[src/rtl/usb4_tc_noc_fifo_ctrl_8_37.sv]
// Show-ahead FIFO controller sequencing an external 8x37 two-port RAM (sync write, async read).
// Optional high-water-mark tracker is enabled by defining USB4_TC_NOC_FIFO_CTRL_HWM_EN.
module usb4_tc_noc_fifo_ctrl_8_37 #(
    parameter int DEPTH = 8,
    parameter int WIDTH = 37,
    parameter int AW    = 3
) (
    input  logic             clk,
    input  logic             rst_n,
    input  logic             flush,
    input  logic             in_valid,
    output logic             in_ready,
    input  logic [WIDTH-1:0] in_data,
    output logic             out_valid,
    input  logic             out_ready,
    output logic [WIDTH-1:0] out_data,
    output logic [AW:0]      count,
    output logic             ram_wen,
    output logic [AW-1:0]    ram_waddr,
    output logic [WIDTH-1:0] ram_wdata,
    output logic             ram_ren,
    output logic [AW-1:0]    ram_raddr,
    input  logic [WIDTH-1:0] ram_rdata,
    output logic [AW:0]      hwm,
    input  logic             hwm_clr
);

    localparam logic [AW:0] FULL = (AW+1)'(DEPTH);

    logic [AW-1:0] wr_ptr_q, wr_ptr_d;
    logic [AW-1:0] rd_ptr_q, rd_ptr_d;
    logic [AW:0]   count_q, count_d;
    logic          push, pop;

    // Handshakes are gated by rst_n so nothing completes while reset is held.
    assign in_ready  = (count_q != FULL);
    assign out_valid = (count_q != '0);
    assign push      = in_valid & in_ready & ~flush & rst_n;
    assign pop       = out_valid & out_ready & ~flush & rst_n;

    assign ram_wen   = push;
    assign ram_waddr = wr_ptr_q;
    assign ram_wdata = in_data;
    assign ram_ren   = out_valid;
    assign ram_raddr = rd_ptr_q;
    assign out_data  = ram_rdata;
    assign count     = count_q;

    always_comb begin
        wr_ptr_d = wr_ptr_q;
        rd_ptr_d = rd_ptr_q;
        count_d  = count_q;
        if (flush) begin
            wr_ptr_d = '0;
            rd_ptr_d = '0;
            count_d  = '0;
        end else begin
            if (push) wr_ptr_d = wr_ptr_q + AW'(1);
            if (pop)  rd_ptr_d = rd_ptr_q + AW'(1);
            case ({push, pop})
                2'b10:   count_d = count_q + (AW+1)'(1);
                2'b01:   count_d = count_q - (AW+1)'(1);
                default: count_d = count_q;
            endcase
        end
    end

    always_ff @(posedge clk or negedge rst_n) begin
        if (!rst_n) begin
            wr_ptr_q <= '0;
            rd_ptr_q <= '0;
            count_q  <= '0;
        end else begin
            wr_ptr_q <= wr_ptr_d;
            rd_ptr_q <= rd_ptr_d;
            count_q  <= count_d;
        end
    end

`ifdef USB4_TC_NOC_FIFO_CTRL_HWM_EN
    logic [AW:0] hwm_q, hwm_d;

    // Clear reloads with the post-edge occupancy; flush leaves the mark alone.
    always_comb begin
        hwm_d = hwm_q;
        if (hwm_clr)
            hwm_d = count_d;
        else if (count_d > hwm_q)
            hwm_d = count_d;
    end

    always_ff @(posedge clk or negedge rst_n) begin
        if (!rst_n)
            hwm_q <= '0;
        else
            hwm_q <= hwm_d;
    end

    assign hwm = hwm_q;
`else
    logic unused_hwm_clr;
    assign unused_hwm_clr = hwm_clr;
    assign hwm = '0;
`endif

endmodule

[config.mk]
export PLATFORM = asap7
export DESIGN_NAME = usb4_tc_noc_fifo_ctrl_8_37
export DESIGN_NICKNAME = d
export VERILOG_FILES = /design/src/rtl/usb4_tc_noc_fifo_ctrl_8_37.sv
export SDC_FILE = /design/constraint.sdc
export NUM_CORES = 1
export LEC_CHECK = 0
export BUFFER_PORTS_ARGS = -buffer_cell BUFx2_ASAP7_75t_R
export CORE_MARGIN = 1.5
export CORE_UTILIZATION = 34
export CORNER = TC
export DETAILED_ROUTE_END_ITERATION = 8
export PLACE_DENSITY = 0.83
export REMOVE_ABC_BUFFERS = 1
export SYNTH_ARGS = -nofsm -noshare
export SYNTH_HDL_FRONTEND = slang
export SYNTH_SLANG_ARGS = --single-unit
export TNS_END_PERCENT = 30
[constraint.sdc]
# times in ps, capacitances in fF
create_clock -name clk -period 440 [get_ports clk]
set_input_delay 88 -clock clk [delete_from_list [all_inputs] [get_ports clk]]
set_output_delay 88 -clock clk [all_outputs]
set_load 5 [all_outputs]
==> results of run 1 <==
-- placed cells by master (no fill, tap or decap), types with 2 or more instances in the layout --
cell type / count
OR3x1: 3
OA211x2: 3
INVx1: 17
AND4x1: 2
OAI21x1: 2
DFFASRHQNx1: 10
TIELOx1: 4
AO21x1: 2
AOI21x1: 2
BUFx2: 21
AND3x1: 7
XNOR2x2: 4
AND2x2: 5
OR4x1: 6
TIEHIx1: 10
AO221x2: 2
NOR2x1: 3
-- cell families after synthesis --
| kind of cell | after synthesis | synth area share [%] |
|---|---|---|
| buffers and inverters | 101 | 43.6 |
| adders and majority gates | 1 | 1.27 |
| other | 2 | 0.542 |
| DFF | 10 | 23.5 |
| and+or+nand+nor | 31 | 18.4 |
| xor gates and xnor gates | 4 | 3.98 |
| AOI/OAI and AO/OA | 12 | 8.77 |
-- flip-flops by register name (all words and copies together), names as in the netlist --
signal     flops
ram_raddr      3
ram_waddr      3
count          4
-- layer usage --
metal	vias to the layer above	track usage, %
M1	317	-
M2	457	6.59
M3	117	4.74
M4	106	26.7
M5	14	18.2
M6	6	2.37
M7	-	0
-- area by class of cell --
type,instances,area (µm²)
fill,237,32.8
multi-input combinational,48,5.22
sequential,10,3.79
tap,50,1.46
timing repair buffer,19,1.40
inverter,18,0.816
tie,14,0.612
clock buffer,3,0.219
-- through the flow --
| stage | util, % | instances | hold slack [ps] | area [µm²] | power (W) |
|---|---|---|---|---|---|
| after floorplan | - | 90 | 66.8 | 10.4 | 0.0000279 |
| after global placement | 28.7 | 159 | 74.9 | 13.3 | 0.0000321 |
| after detailed placement | 28.7 | 159 | 76.2 | 13.3 | 0.0000322 |
| after CTS | 29.2 | 162 | 48.9 | 13.5 | 0.0000474 |
| after global routing | 29.2 | 162 | 47.6 | 13.5 | 0.0000491 |
| final | 29.2 | 162 | 49.3 | 13.5 | 0.0000472 |
-- path summary, 6_finish.rpt --
check / to / slack [ps] / startpoint
hold / removal: ram_raddr[0] / 49 / rst_n
min in group clk: ram_raddr[1] / 74 / ram_raddr[0]
setup reg to reg: count[1] / 67 / count[2]
hold reg to reg: ram_raddr[1] / 74 / ram_raddr[0]
setup / recovery: count[1] / 67 / count[2]
max in group asynchronous: count[3] / 374 / rst_n
-- Yosys cell counts (2+ instances only) --
master / n / area, µm²
AND3x1: 7 / 0.612
BUFx6f: 2 / 0.292
OR4x1: 6 / 0.612
OA211x2: 3 / 0.350
INVx1: 17 / 0.744
DFFASRHQNx1: 10 / 3.79
AO21x1: 2 / 0.175
AND2x2: 5 / 0.437
AND4x1: 2 / 0.204
OR3x1: 3 / 0.262
NOR2x1: 3 / 0.262
BUFx2: 80 / 5.83
AO221x2: 2 / 0.321
OAI21x1: 2 / 0.233
XNOR2x2: 4 / 0.642
AOI21x1: 2 / 0.233
-- power by group through the flow --
stage / combinational (W) / sequential [W] / clock [W]
global placement: 0.0000145 / 0.0000176 / 0
detailed placement: 0.0000146 / 0.0000176 / 0
CTS: 0.0000146 / 0.0000172 / 0.0000156
finish: 0.0000147 / 0.0000172 / 0.0000153
global route: 0.0000153 / 0.0000172 / 0.0000166
floorplan: 0.0000104 / 0.0000174 / 0
==> summary.md, run 1 <==
| Metric | Value |
|---|---|
| Cell Pwr Density | roughly 3500 nW/µm² |
| Post-place setup slack | ~38 ps |
| Area added between synthesis and finish | -16.2% |
| Port Buffers | 18 |
| Final min period | 373 ps |
| Fin. max-slew vios | 0 |
| Cell Area, Synth | 16.1 µm² |
| Seq/Total Area, Yosys | 23.5% |
| Worst-case clock buffer depth | 2 |
| Post-route DRC | 0 |
| Status | complete, no violations |
| Die area | about 100 µm² |
| Final period utilization | between 80% and 90% |
| Die width | approximately 9.9 µm |
| Tot GR Track Use | between 10% and 20% |
| Grt ovf | 0 |
| Worst-Margin Slew | slightly below 70 ps |
| CTS tree | built |
| Sum of negative setup slack | 0 ps |
| Clk_skew | roughly 2.3 ps |
| CP Data Required Time | 473 ps |
| Max-cap violations | 0 |
| DRT iter0 DRCs | 20 |
| Vias | between 1000 and 1500 |
| Final Wtd Congestion | between 0.5 and 0.6 |
| First-pass GRT wire length | roughly 1.0 mm |
| Setup Buffers After CTS | 0 |
| Worst Hold Class | in -> async |
| M4 routed WL | 392 µm |
| Slew HR | roughly four fifths |
| H-tree levels | 1 |
| # setup viols final | 0 |
| Die height | just under 10 µm |
| Mean Syn Cell Area | ~0.10 µm² |
| RSZ-0062 raised after global routing | false |
| Netlist cell types | 27 |
| CTS clock-pin slew for the worst setup and hold paths | 18 ps |
| Switching Share | around 40% |
| Fin. Hold Viols | 0 |
| CP bufs+invs | 1 |
| Cells after Synth | 161 |
| Max Freq | 2680 MHz |
| CP max-delay cell | DFFASRHQNx1 |
| CTS root buffer | BUFx2 |
| CP max stage delay | roughly 86 ps |
| Final setup margin | ~67 ps |
| Starting density of the core | 34.8% |
| Number of global-route vias before repair | a little over 800 |
| Row count | 25 |
| M3 routed WL | ~99 µm |
| Cell internal pwr | between 0.00002 and 0.00003 W |
| CP Capture Type | register |
| Hold_buf cts | 0 |
| VDD IR max | 0.775 mV |
| Clock latency on the worst-skew pair | slightly below 40 ps |
| Via/cell ratio | between 6 and 7 |
| Antenna Nets Post-Route | 0 |
| YS warnings | 1 |
| Crit path DAT | about 400 ps |
| Detail Placement HPWL | just over 800 µm |
| CP top delay family | compound AO/OA/AOI/OAI gates |
| FF-to-FF path depth | 7 |
| Clock power frac | 32.4% |
| Comb power frac | 31.1% |
| Flop pwr share | approximately 37% |
| ANT cells | 0 |
| Final net count | 195 |
| Final wirelength | approximately 870 µm |
| Synth Flop Type | DFFASRHQNx1 |
| FF+latch count, synth | 10 |
| M2 Wirelength | slightly below 100 µm |
| DR WL/cell | about 5.4 µm |
| Cts bufs inserted | 3 |
| LEAKAGE | a little over 10 nW |
| Startpoint types | register |
| Crit Path Max Fanout | 8 |
| Share of layout cells above drive strength 1 | between 30% and 40% |
| P_sw | between 0.000015 and 0.00002 W |
| Cts repair resizes | 0 |
| CTS Sinks | 10 |
| Core ar. | 46.3 µm² |
| Async SR Flop Fraction | 100% |
| Worst-path cell chain | AND4x2, OR4x1, AOI21x1, FAx1, INVx1, OA211x2, AO221x2 |
| Drt first pass iters | 2 |
| # IOs | around 170 |
| Crit. path cell count | 7 |
| Largest net degree at the start of global routing | 15 |
| Crit Path Category | reg -> reg |
(Power assumes the default switching activity.)
==> run 2: changes to the inputs <==
--- a/config.mk
+++ b/config.mk
@@ -5,9 +5,10 @@
 export SDC_FILE = /design/constraint.sdc
 export NUM_CORES = 1
 export LEC_CHECK = 0
+export ABC_AREA = 1
 export BUFFER_PORTS_ARGS = -buffer_cell BUFx2_ASAP7_75t_R
 export CORE_MARGIN = 1.5
-export CORE_UTILIZATION = 34
+export CORE_UTILIZATION = 35
 export CORNER = TC
 export DETAILED_ROUTE_END_ITERATION = 8
 export PLACE_DENSITY = 0.83
==> constraint.sdc (replaced) <==
# times in ps, capacitances in fF
create_clock -name clk -period 375 [get_ports clk]
set_input_delay 75 -clock clk [delete_from_list [all_inputs] [get_ports clk]]
set_output_delay 75 -clock clk [all_outputs]
set_load 5 [all_outputs]
==> run 2 against run 1 <==
Effect of this change:
- synthesized area is 8.4% higher
- die area is 3.7% higher
- first-iteration DRC count is 5.0% lower
- hold slack worse by 21 ps
- sequential power is 120% higher
- final cell count is 5.6% higher
- register-to-register slack worse by 11 ps
==> summary.md, run 2 <==
| Metric | Value |
|---|---|
| CP bufs+invs | 1 (unchanged) |
| # IOs | 172 (unchanged) |
| Worst-case clock buffer depth | 2 (unchanged) |
| Cell with the most instances after synthesis | BUFx2 |
| Drt first pass iters | 4 (+2) |
| Fin. Hold Viols | 0 (unchanged) |
| Final wirelength | 884 µm (+1.1%) |
| M3 routed WL | 136 µm (+37%) |
| Grt ovf | 0 (unchanged) |
| Fill cell count | 248 (+4.6%) |
| Vias | 1011 (-0.59%) |
| FF+latch count, synth | 10 (unchanged) |
| RR Startpoint | count[0] |
| M4 Resource Use GR | 23.9% (-2.8 points) |
| Worst-path cell chain | NAND2x2, NOR2x2, NOR2x2, INVx4, NOR2x2, FAx1, XOR2x2, XOR2x2, OAI22x1 |
| M2 Wirelength | 104 µm (+6.1%) |
| Clk_skew | 2.55 ps (+0.264 ps) |
| Share of layout cells above drive strength 1 | 41.3% (+5.6 points) |
| Tot GR Track Use | 10.3% (-0.072 points) |
| Largest net degree at the start of global routing | 9 (-6) |
| Seq/Total Area, Yosys | 21.7% (-1.8 points) |
| ANT cells | 0 (unchanged) |
| Slew HR | 79.8% (+1.5 points) |
| CTS root buffer | BUFx2 |
| Max Freq | 3140 MHz (+17%) |
| Worst Hold Class | in -> async |
| Fin. max-slew vios | 0 (unchanged) |
| Detail Placement HPWL | 850 µm (+2.7%) |
| Sum of negative setup slack | 0 ps (unchanged) |
| Crit Path Max Fanout | 4 (-4) |
| Starting density of the core | 36.9% (+2.1 points) |
| LEAKAGE | 11.1 nW (+7.2%) |
| Mean Syn Cell Area | 0.106 µm² (+5.8%) |
| Netlist cell types | 28 (+3.7%) |
| Placed Area | 14.9 µm² (+12%) |
| Post-route DRC | 0 (unchanged) |
| Commonest non-fill, non-tap cells in the layout | 21 x BUFx2, 12 x INVx1, 10 x DFFASRHQNx1, 10 x TIEHIx1 |
| Clock latency on the worst-skew pair | 40 ps (+2 ps) |
| Cell Pwr Density | 12000 nW/µm² (+240%) |
| CTS tree | built |
| Async SR Flop Fraction | 100% (unchanged) |
| CP top delay family | simple AND/OR/NAND/NOR gates |
| Largest cells by area after synthesis | BUFx2 33%, DFFASRHQNx1 22%, NAND2x2 6.7%, NOR2x2 5.8%, NAND2x1 4.0% |
| Synth top cells by count | 79 x BUFx2, 12 x INVx1, 10 x DFFASRHQNx1 |
| Status | complete, no violations |
| VDD IR max | 1.73 mV (+120%) |
| Row count | 25 (unchanged) |
| FF-to-FF path depth | 9 (+2) |
| Number of global-route vias before repair | 904 (+10%) |
| Cts bufs inserted | 3 (unchanged) |
| Cts repair resizes | 0 (unchanged) |
| Final net count | 203 (+4.1%) |
| Via/cell ratio | 5.91 (-5.8%) |
| Startpoint types | register |
| Final Wtd Congestion | 0.587 (+0.27%) |
| Most used cell, CP | NOR2x2 |
| Gr busiest metal | M4 |
| CP max-delay cell | DFFASRHQNx1 |
| Cell Area, Synth | 17.5 µm² (+8.4%) |
| Crit path DAT | 343 ps (-63 ps) |
| CP max stage delay | 79 ps (-7 ps) |
| Most common cell after layout, fill and taps aside | BUFx2 |
| Core ar. | 47.4 µm² (+2.4%) |
| Power Total | 0.000183 W (+290%) |
| FF-to-FF End | count[2] |
| Hold_buf cts | 0 (unchanged) |
| H-tree levels | 1 (unchanged) |
| CTS clock-pin slew for the worst setup and hold paths | 21 ps (+4 ps) |
| First-pass GRT wire length | 1.06 mm (+2.5%) |
| Setup Buffers After CTS | 0 (unchanged) |
| CTS Sinks | 10 (unchanged) |
| Die width | 10.1 µm (+1.8%) |
| Hold WS | 28.0 ps (-21.3 ps) |
| Port Buffers | 18 (unchanged) |
| RSZ-0062 raised after global routing | false |
| Max FFs per register | 4 (unchanged) |
| CP Data Required Time | 399 ps (-74 ps) |
| Post-layout util | 32.2% (+3.0 points) |
| Register-to-Register Setup Slack | 56 ps (-11 ps) |
| DR WL/cell | 5.17 µm (-4.2%) |
| Area added between synthesis and finish | -12.7% |
| Worst-Margin Slew | 64.7 ps (-4.90 ps) |
| Synth Flop Type | DFFASRHQNx1 |
| Setup crit start | count[0] |
| Die height | 10.1 µm (+1.8%) |
| DRT iter0 DRCs | 19 (-5.0%) |
| Die area | 101 µm² (+3.7%) |
| Antenna Nets Post-Route | 0 (unchanged) |
| Cells after Synth | 165 (+2.5%) |
| Final period utilization | 85.0% (+0.28 points) |
| # setup viols final | 0 (unchanged) |
| Synth top area share | 32.9% (-3.2 points) |
| CP Capture Type | register |
| Cell taking the most area after synthesis | BUFx2 |
| Crit Path Category | reg -> reg |
| Global routing M3 resource utilization | 6.84% (+2.1 points) |
| Final min period | 319 ps (-54.1 ps) |
| Finished Cell Area | 15.3 µm² (+13%) |
| GR Util M2 | 6.76% (+0.18 points) |
| M4 routed WL | 369 µm (-5.9%) |
| Max-cap violations | 0 (unchanged) |
| Area occupied by multi-input gates | 6.42 µm² (+23%) |
| YS warnings | 1 (unchanged) |
| Sequential Area | 3.79 µm² (unchanged) |
## run 2: cell types whose count changed after synthesis, moves of 4 or more
cell	before	now
AND2x2	5	1
INVx1	17	12
NAND2x1	1	8
NAND2x2	0	8
NOR2x2	0	7
OR4x1	6	1
XNOR2x2	4	0
## run 2: routing by layer
| layer | up-vias | share of wire (%) |
|---|---|---|
| M3 | 113 | 15 |
| M7 | - | 0.11 |
| M6 | 4 | 2.1 |
| M1 | 314 | - |
| M5 | 22 | 29 |
| M2 | 442 | 12 |
| M4 | 116 | 42 |
## run 2: report_power, final
part / switching, W / internal [W] / leakage, nW
registers: 0.00000815 / 0.0000291 / 1.47
clock network: 0.0000116 / 0.0000170 / 0.443
logic: 0.0000774 / 0.0000399 / 9.18
## run 2: worst max path at each step
stage | cells past startpoint | endpoint | slack, ps
global route | 9 | count[2] | 46
floorplan | 9 | count[2] | 52
finish | 9 | count[2] | 56
CTS | 9 | count[2] | 55
detailed placement | 10 | count[2] | 43
global placement | 10 | count[2] | 47
## run 2: layout make-up
cell class	count	share of cell area, %
multi-input combinational	54	42.0
timing repair buffer	21	10.3
clock buffer	4	2.58
tap	50	9.55
tie	14	4.01
inverter	18	6.69
sequential	10	24.8
## run 2: worst reg2reg max path: cells and delay by family, from the launching register on
kind	cells	stage delay, ps
and+or+nand+nor	4	104
DFF	1	79
xor gates and xnor gates	2	68
adders and majority gates	1	22
buffers and inverters	1	17
AOI/OAI and AO/OA	1	12
## run 2: per-stage QoR
step           setup slack [ps]  instances
6_report                   56.1        171
5_1_grt                    46.4        171
4_1_cts                    55.5        171
3_5_place_dp               42.9        167
3_3_place_gp               47.1        167
2_1_floorplan              51.8         96
## run 2: logic make-up (layout without fill, tap and decap cells)
group                      after synthesis  after routing  share of synthesized area, %
buffers and inverters                   99             43                          41.1
DFF                                     10             10                          21.7
and+or+nand+nor                         39             39                          25.9
AOI/OAI and AO/OA                       12             12                          7.84
other                                    2             14                         0.500
adders and majority gates                1              1                          1.17
xor gates and xnor gates                 2              2                          1.83
==> run 3: changes to the inputs <==
--- a/config.mk
+++ b/config.mk
@@ -10,6 +10,7 @@
 export CORE_MARGIN = 1.5
 export CORE_UTILIZATION = 35
 export CORNER = TC
+export CTS_BUF_LIST = BUFx8_ASAP7_75t_R
 export DETAILED_ROUTE_END_ITERATION = 8
 export PLACE_DENSITY = 0.83
 export REMOVE_ABC_BUFFERS = 1
==> run 3 against run 2 <==
Effect of this change:
- combinational power about the same
- worst setup slack gained 1.4 ps
- critical path depth unchanged
- final cell count stayed put
- critical path type unchanged
==> summary.md, run 3 (synthesis results as in run 2) <==
| Metric | Value |
|---|---|
| Share of layout cells above drive strength 1 | 41.3% (unchanged) |
| Final net count | 203 (unchanged) |
| CTS Sinks | 10 (unchanged) |
| Post-route DRC | 0 (unchanged) |
| Sequential Area | 3.79 µm² (unchanged) |
| Crit Path Max Fanout | 4 (unchanged) |
| Final period utilization | 84.7% (-0.38 points) |
| Worst Hold Class | in -> async |
| Die width | 10.1 µm (unchanged) |
| Slew HR | 79.7% (about the same) |
| Area occupied by multi-input gates | 6.42 µm² (unchanged) |
| Row count | 25 (unchanged) |
| Cts repair resizes | 0 (unchanged) |
| Core ar. | 47.4 µm² (unchanged) |
| LEAKAGE | 11.6 nW (+4.6%) |
| Detail Placement HPWL | 850 µm (unchanged) |
| Vias | 983 (-2.8%) |
| First-pass GRT wire length | 1.05 mm (-0.57%) |
| Fin. max-slew vios | 0 (unchanged) |
| Power Total | 0.000203 W (+11%) |
| Cts bufs inserted | 3 (unchanged) |
| Tot GR Track Use | 10.2% (-0.085 points) |
| Drt first pass iters | 2 (-2) |
| Worst-Margin Slew | 64.8 ps (+0.0931 ps) |
| VDD IR max | 2.05 mV (+18%) |
| Hold_buf cts | 0 (unchanged) |
| DR WL/cell | 5.15 µm (-0.45%) |
| Area added between synthesis and finish | -10.9% |
| CP Data Required Time | 399 ps (about the same) |
| Commonest non-fill, non-tap cells in the layout | 18 x BUFx2, 12 x INVx1, 10 x DFFASRHQNx1, 10 x TIEHIx1 |
| Fin. Hold Viols | 0 (unchanged) |
| DRT iter0 DRCs | 15 (-4) |
| Crit path DAT | 342 ps (about the same) |
| Clock latency on the worst-skew pair | 42 ps (+2 ps) |
| Port Buffers | 18 (unchanged) |
| CTS root buffer | BUFx8 |
| Status | complete, no violations |
| Clk_skew | 0.848 ps (-1.70 ps) |
| Die area | 101 µm² (unchanged) |
| Fill cell count | 247 (-0.40%) |
| Via/cell ratio | 5.75 (-2.8%) |
| Max Freq | 3150 MHz (+0.45%) |
| Crit Path Category | reg -> reg |
| Worst-case clock buffer depth | 2 (unchanged) |
| Max FFs per register | 4 (unchanged) |
| Starting density of the core | 36.9% (unchanged) |
| Final setup margin | 57.5 ps (+1.42 ps) |
| Post-place setup slack | 42.9 ps (unchanged) |
| CTS tree | built |
| H-tree levels | 1 (unchanged) |
| Final wirelength | 880 µm (-0.45%) |
| Cell Pwr Density | 13000 nW/µm² (+8.7%) |
| CP Capture Type | register |
| # setup viols final | 0 (unchanged) |
| Antenna Nets Post-Route | 0 (unchanged) |
| Max-cap violations | 0 (unchanged) |
| ANT cells | 0 (unchanged) |
| Post-layout util | 32.9% (+0.65 points) |
| RSZ-0062 raised after global routing | false |
| Grt ovf | 0 (unchanged) |
| Number of global-route vias before repair | 889 (-1.7%) |
| # IOs | 172 (unchanged) |
| Sum of negative setup slack | 0 ps (unchanged) |
| Final Wtd Congestion | 0.587 (unchanged) |
| Die height | 10.1 µm (unchanged) |
| Setup Buffers After CTS | 0 (unchanged) |
| Most common cell after layout, fill and taps aside | BUFx2 |
| CTS clock-pin slew for the worst setup and hold paths | 12 ps (-10 ps) |
| Largest net degree at the start of global routing | 9 (unchanged) |
| Startpoint types | register |
| Final min period | 317 ps (-1.42 ps) |
## run 3: metal layers
| metal | vias up | GRT usage (%) | routed length (µm) |
|---|---|---|---|
| M2 | 427 | 6.05 | 93 |
| M1 | 314 | - | - |
| M5 | 24 | 19.1 | 271 |
| M7 | - | 0 | 3 |
| M4 | 115 | 24.4 | 380 |
| M3 | 99 | 5.67 | 112 |
| M6 | 4 | 2.19 | 19 |
## run 3: worst max-delay path: stages, from the launching register on
cell and delay (ps):
DFFASRHQNx1 76, NAND2x2 37, NOR2x2 24, NOR2x2 25, INVx4 17, NOR2x2 16
FAx1 22, XOR2x2 40, XOR2x2 28, OAI22x1 12
## run 3: path summary, 6_finish.rpt
kind	depth (start not counted)	endpoint	from	slack, ps
worst max-delay path	9	count[2]	count[0]	58
worst min-delay path	1	count[3]	rst_n	31
worst max register to register	9	count[2]	count[0]	58
worst min register to register	1	count[1]	count[1]	66
max in group asynchronous	2	ram_raddr[0]	rst_n	296
min in group clk	3	ram_raddr[2]	flush	65
## run 3: cell type report
type | count | share of cell area, %
sequential | 10 | 24.3
tie | 14 | 3.93
timing repair buffer | 21 | 10.1
inverter | 18 | 6.55
multi-input combinational | 54 | 41.2
tap | 50 | 9.36
clock buffer | 4 | 4.49
## run 3: through the flow
step                hold slack (ps)  instance area [µm²]  cells
floorplan                      53.8                 11.8     96
global placement               66.1                 14.9    167
detailed placement             66.6                 14.9    167
CTS                            31.4                 15.6    171
global route                   32.3                 15.6    171
finish                         31.2                 15.6    171
## run 3: power by group
part,internal (W),switching [W],total [W]
Clock,0.0000359,0.0000124,0.0000483
Combinational,0.0000399,0.0000775,0.000117
Sequential,0.0000293,0.00000816,0.0000374
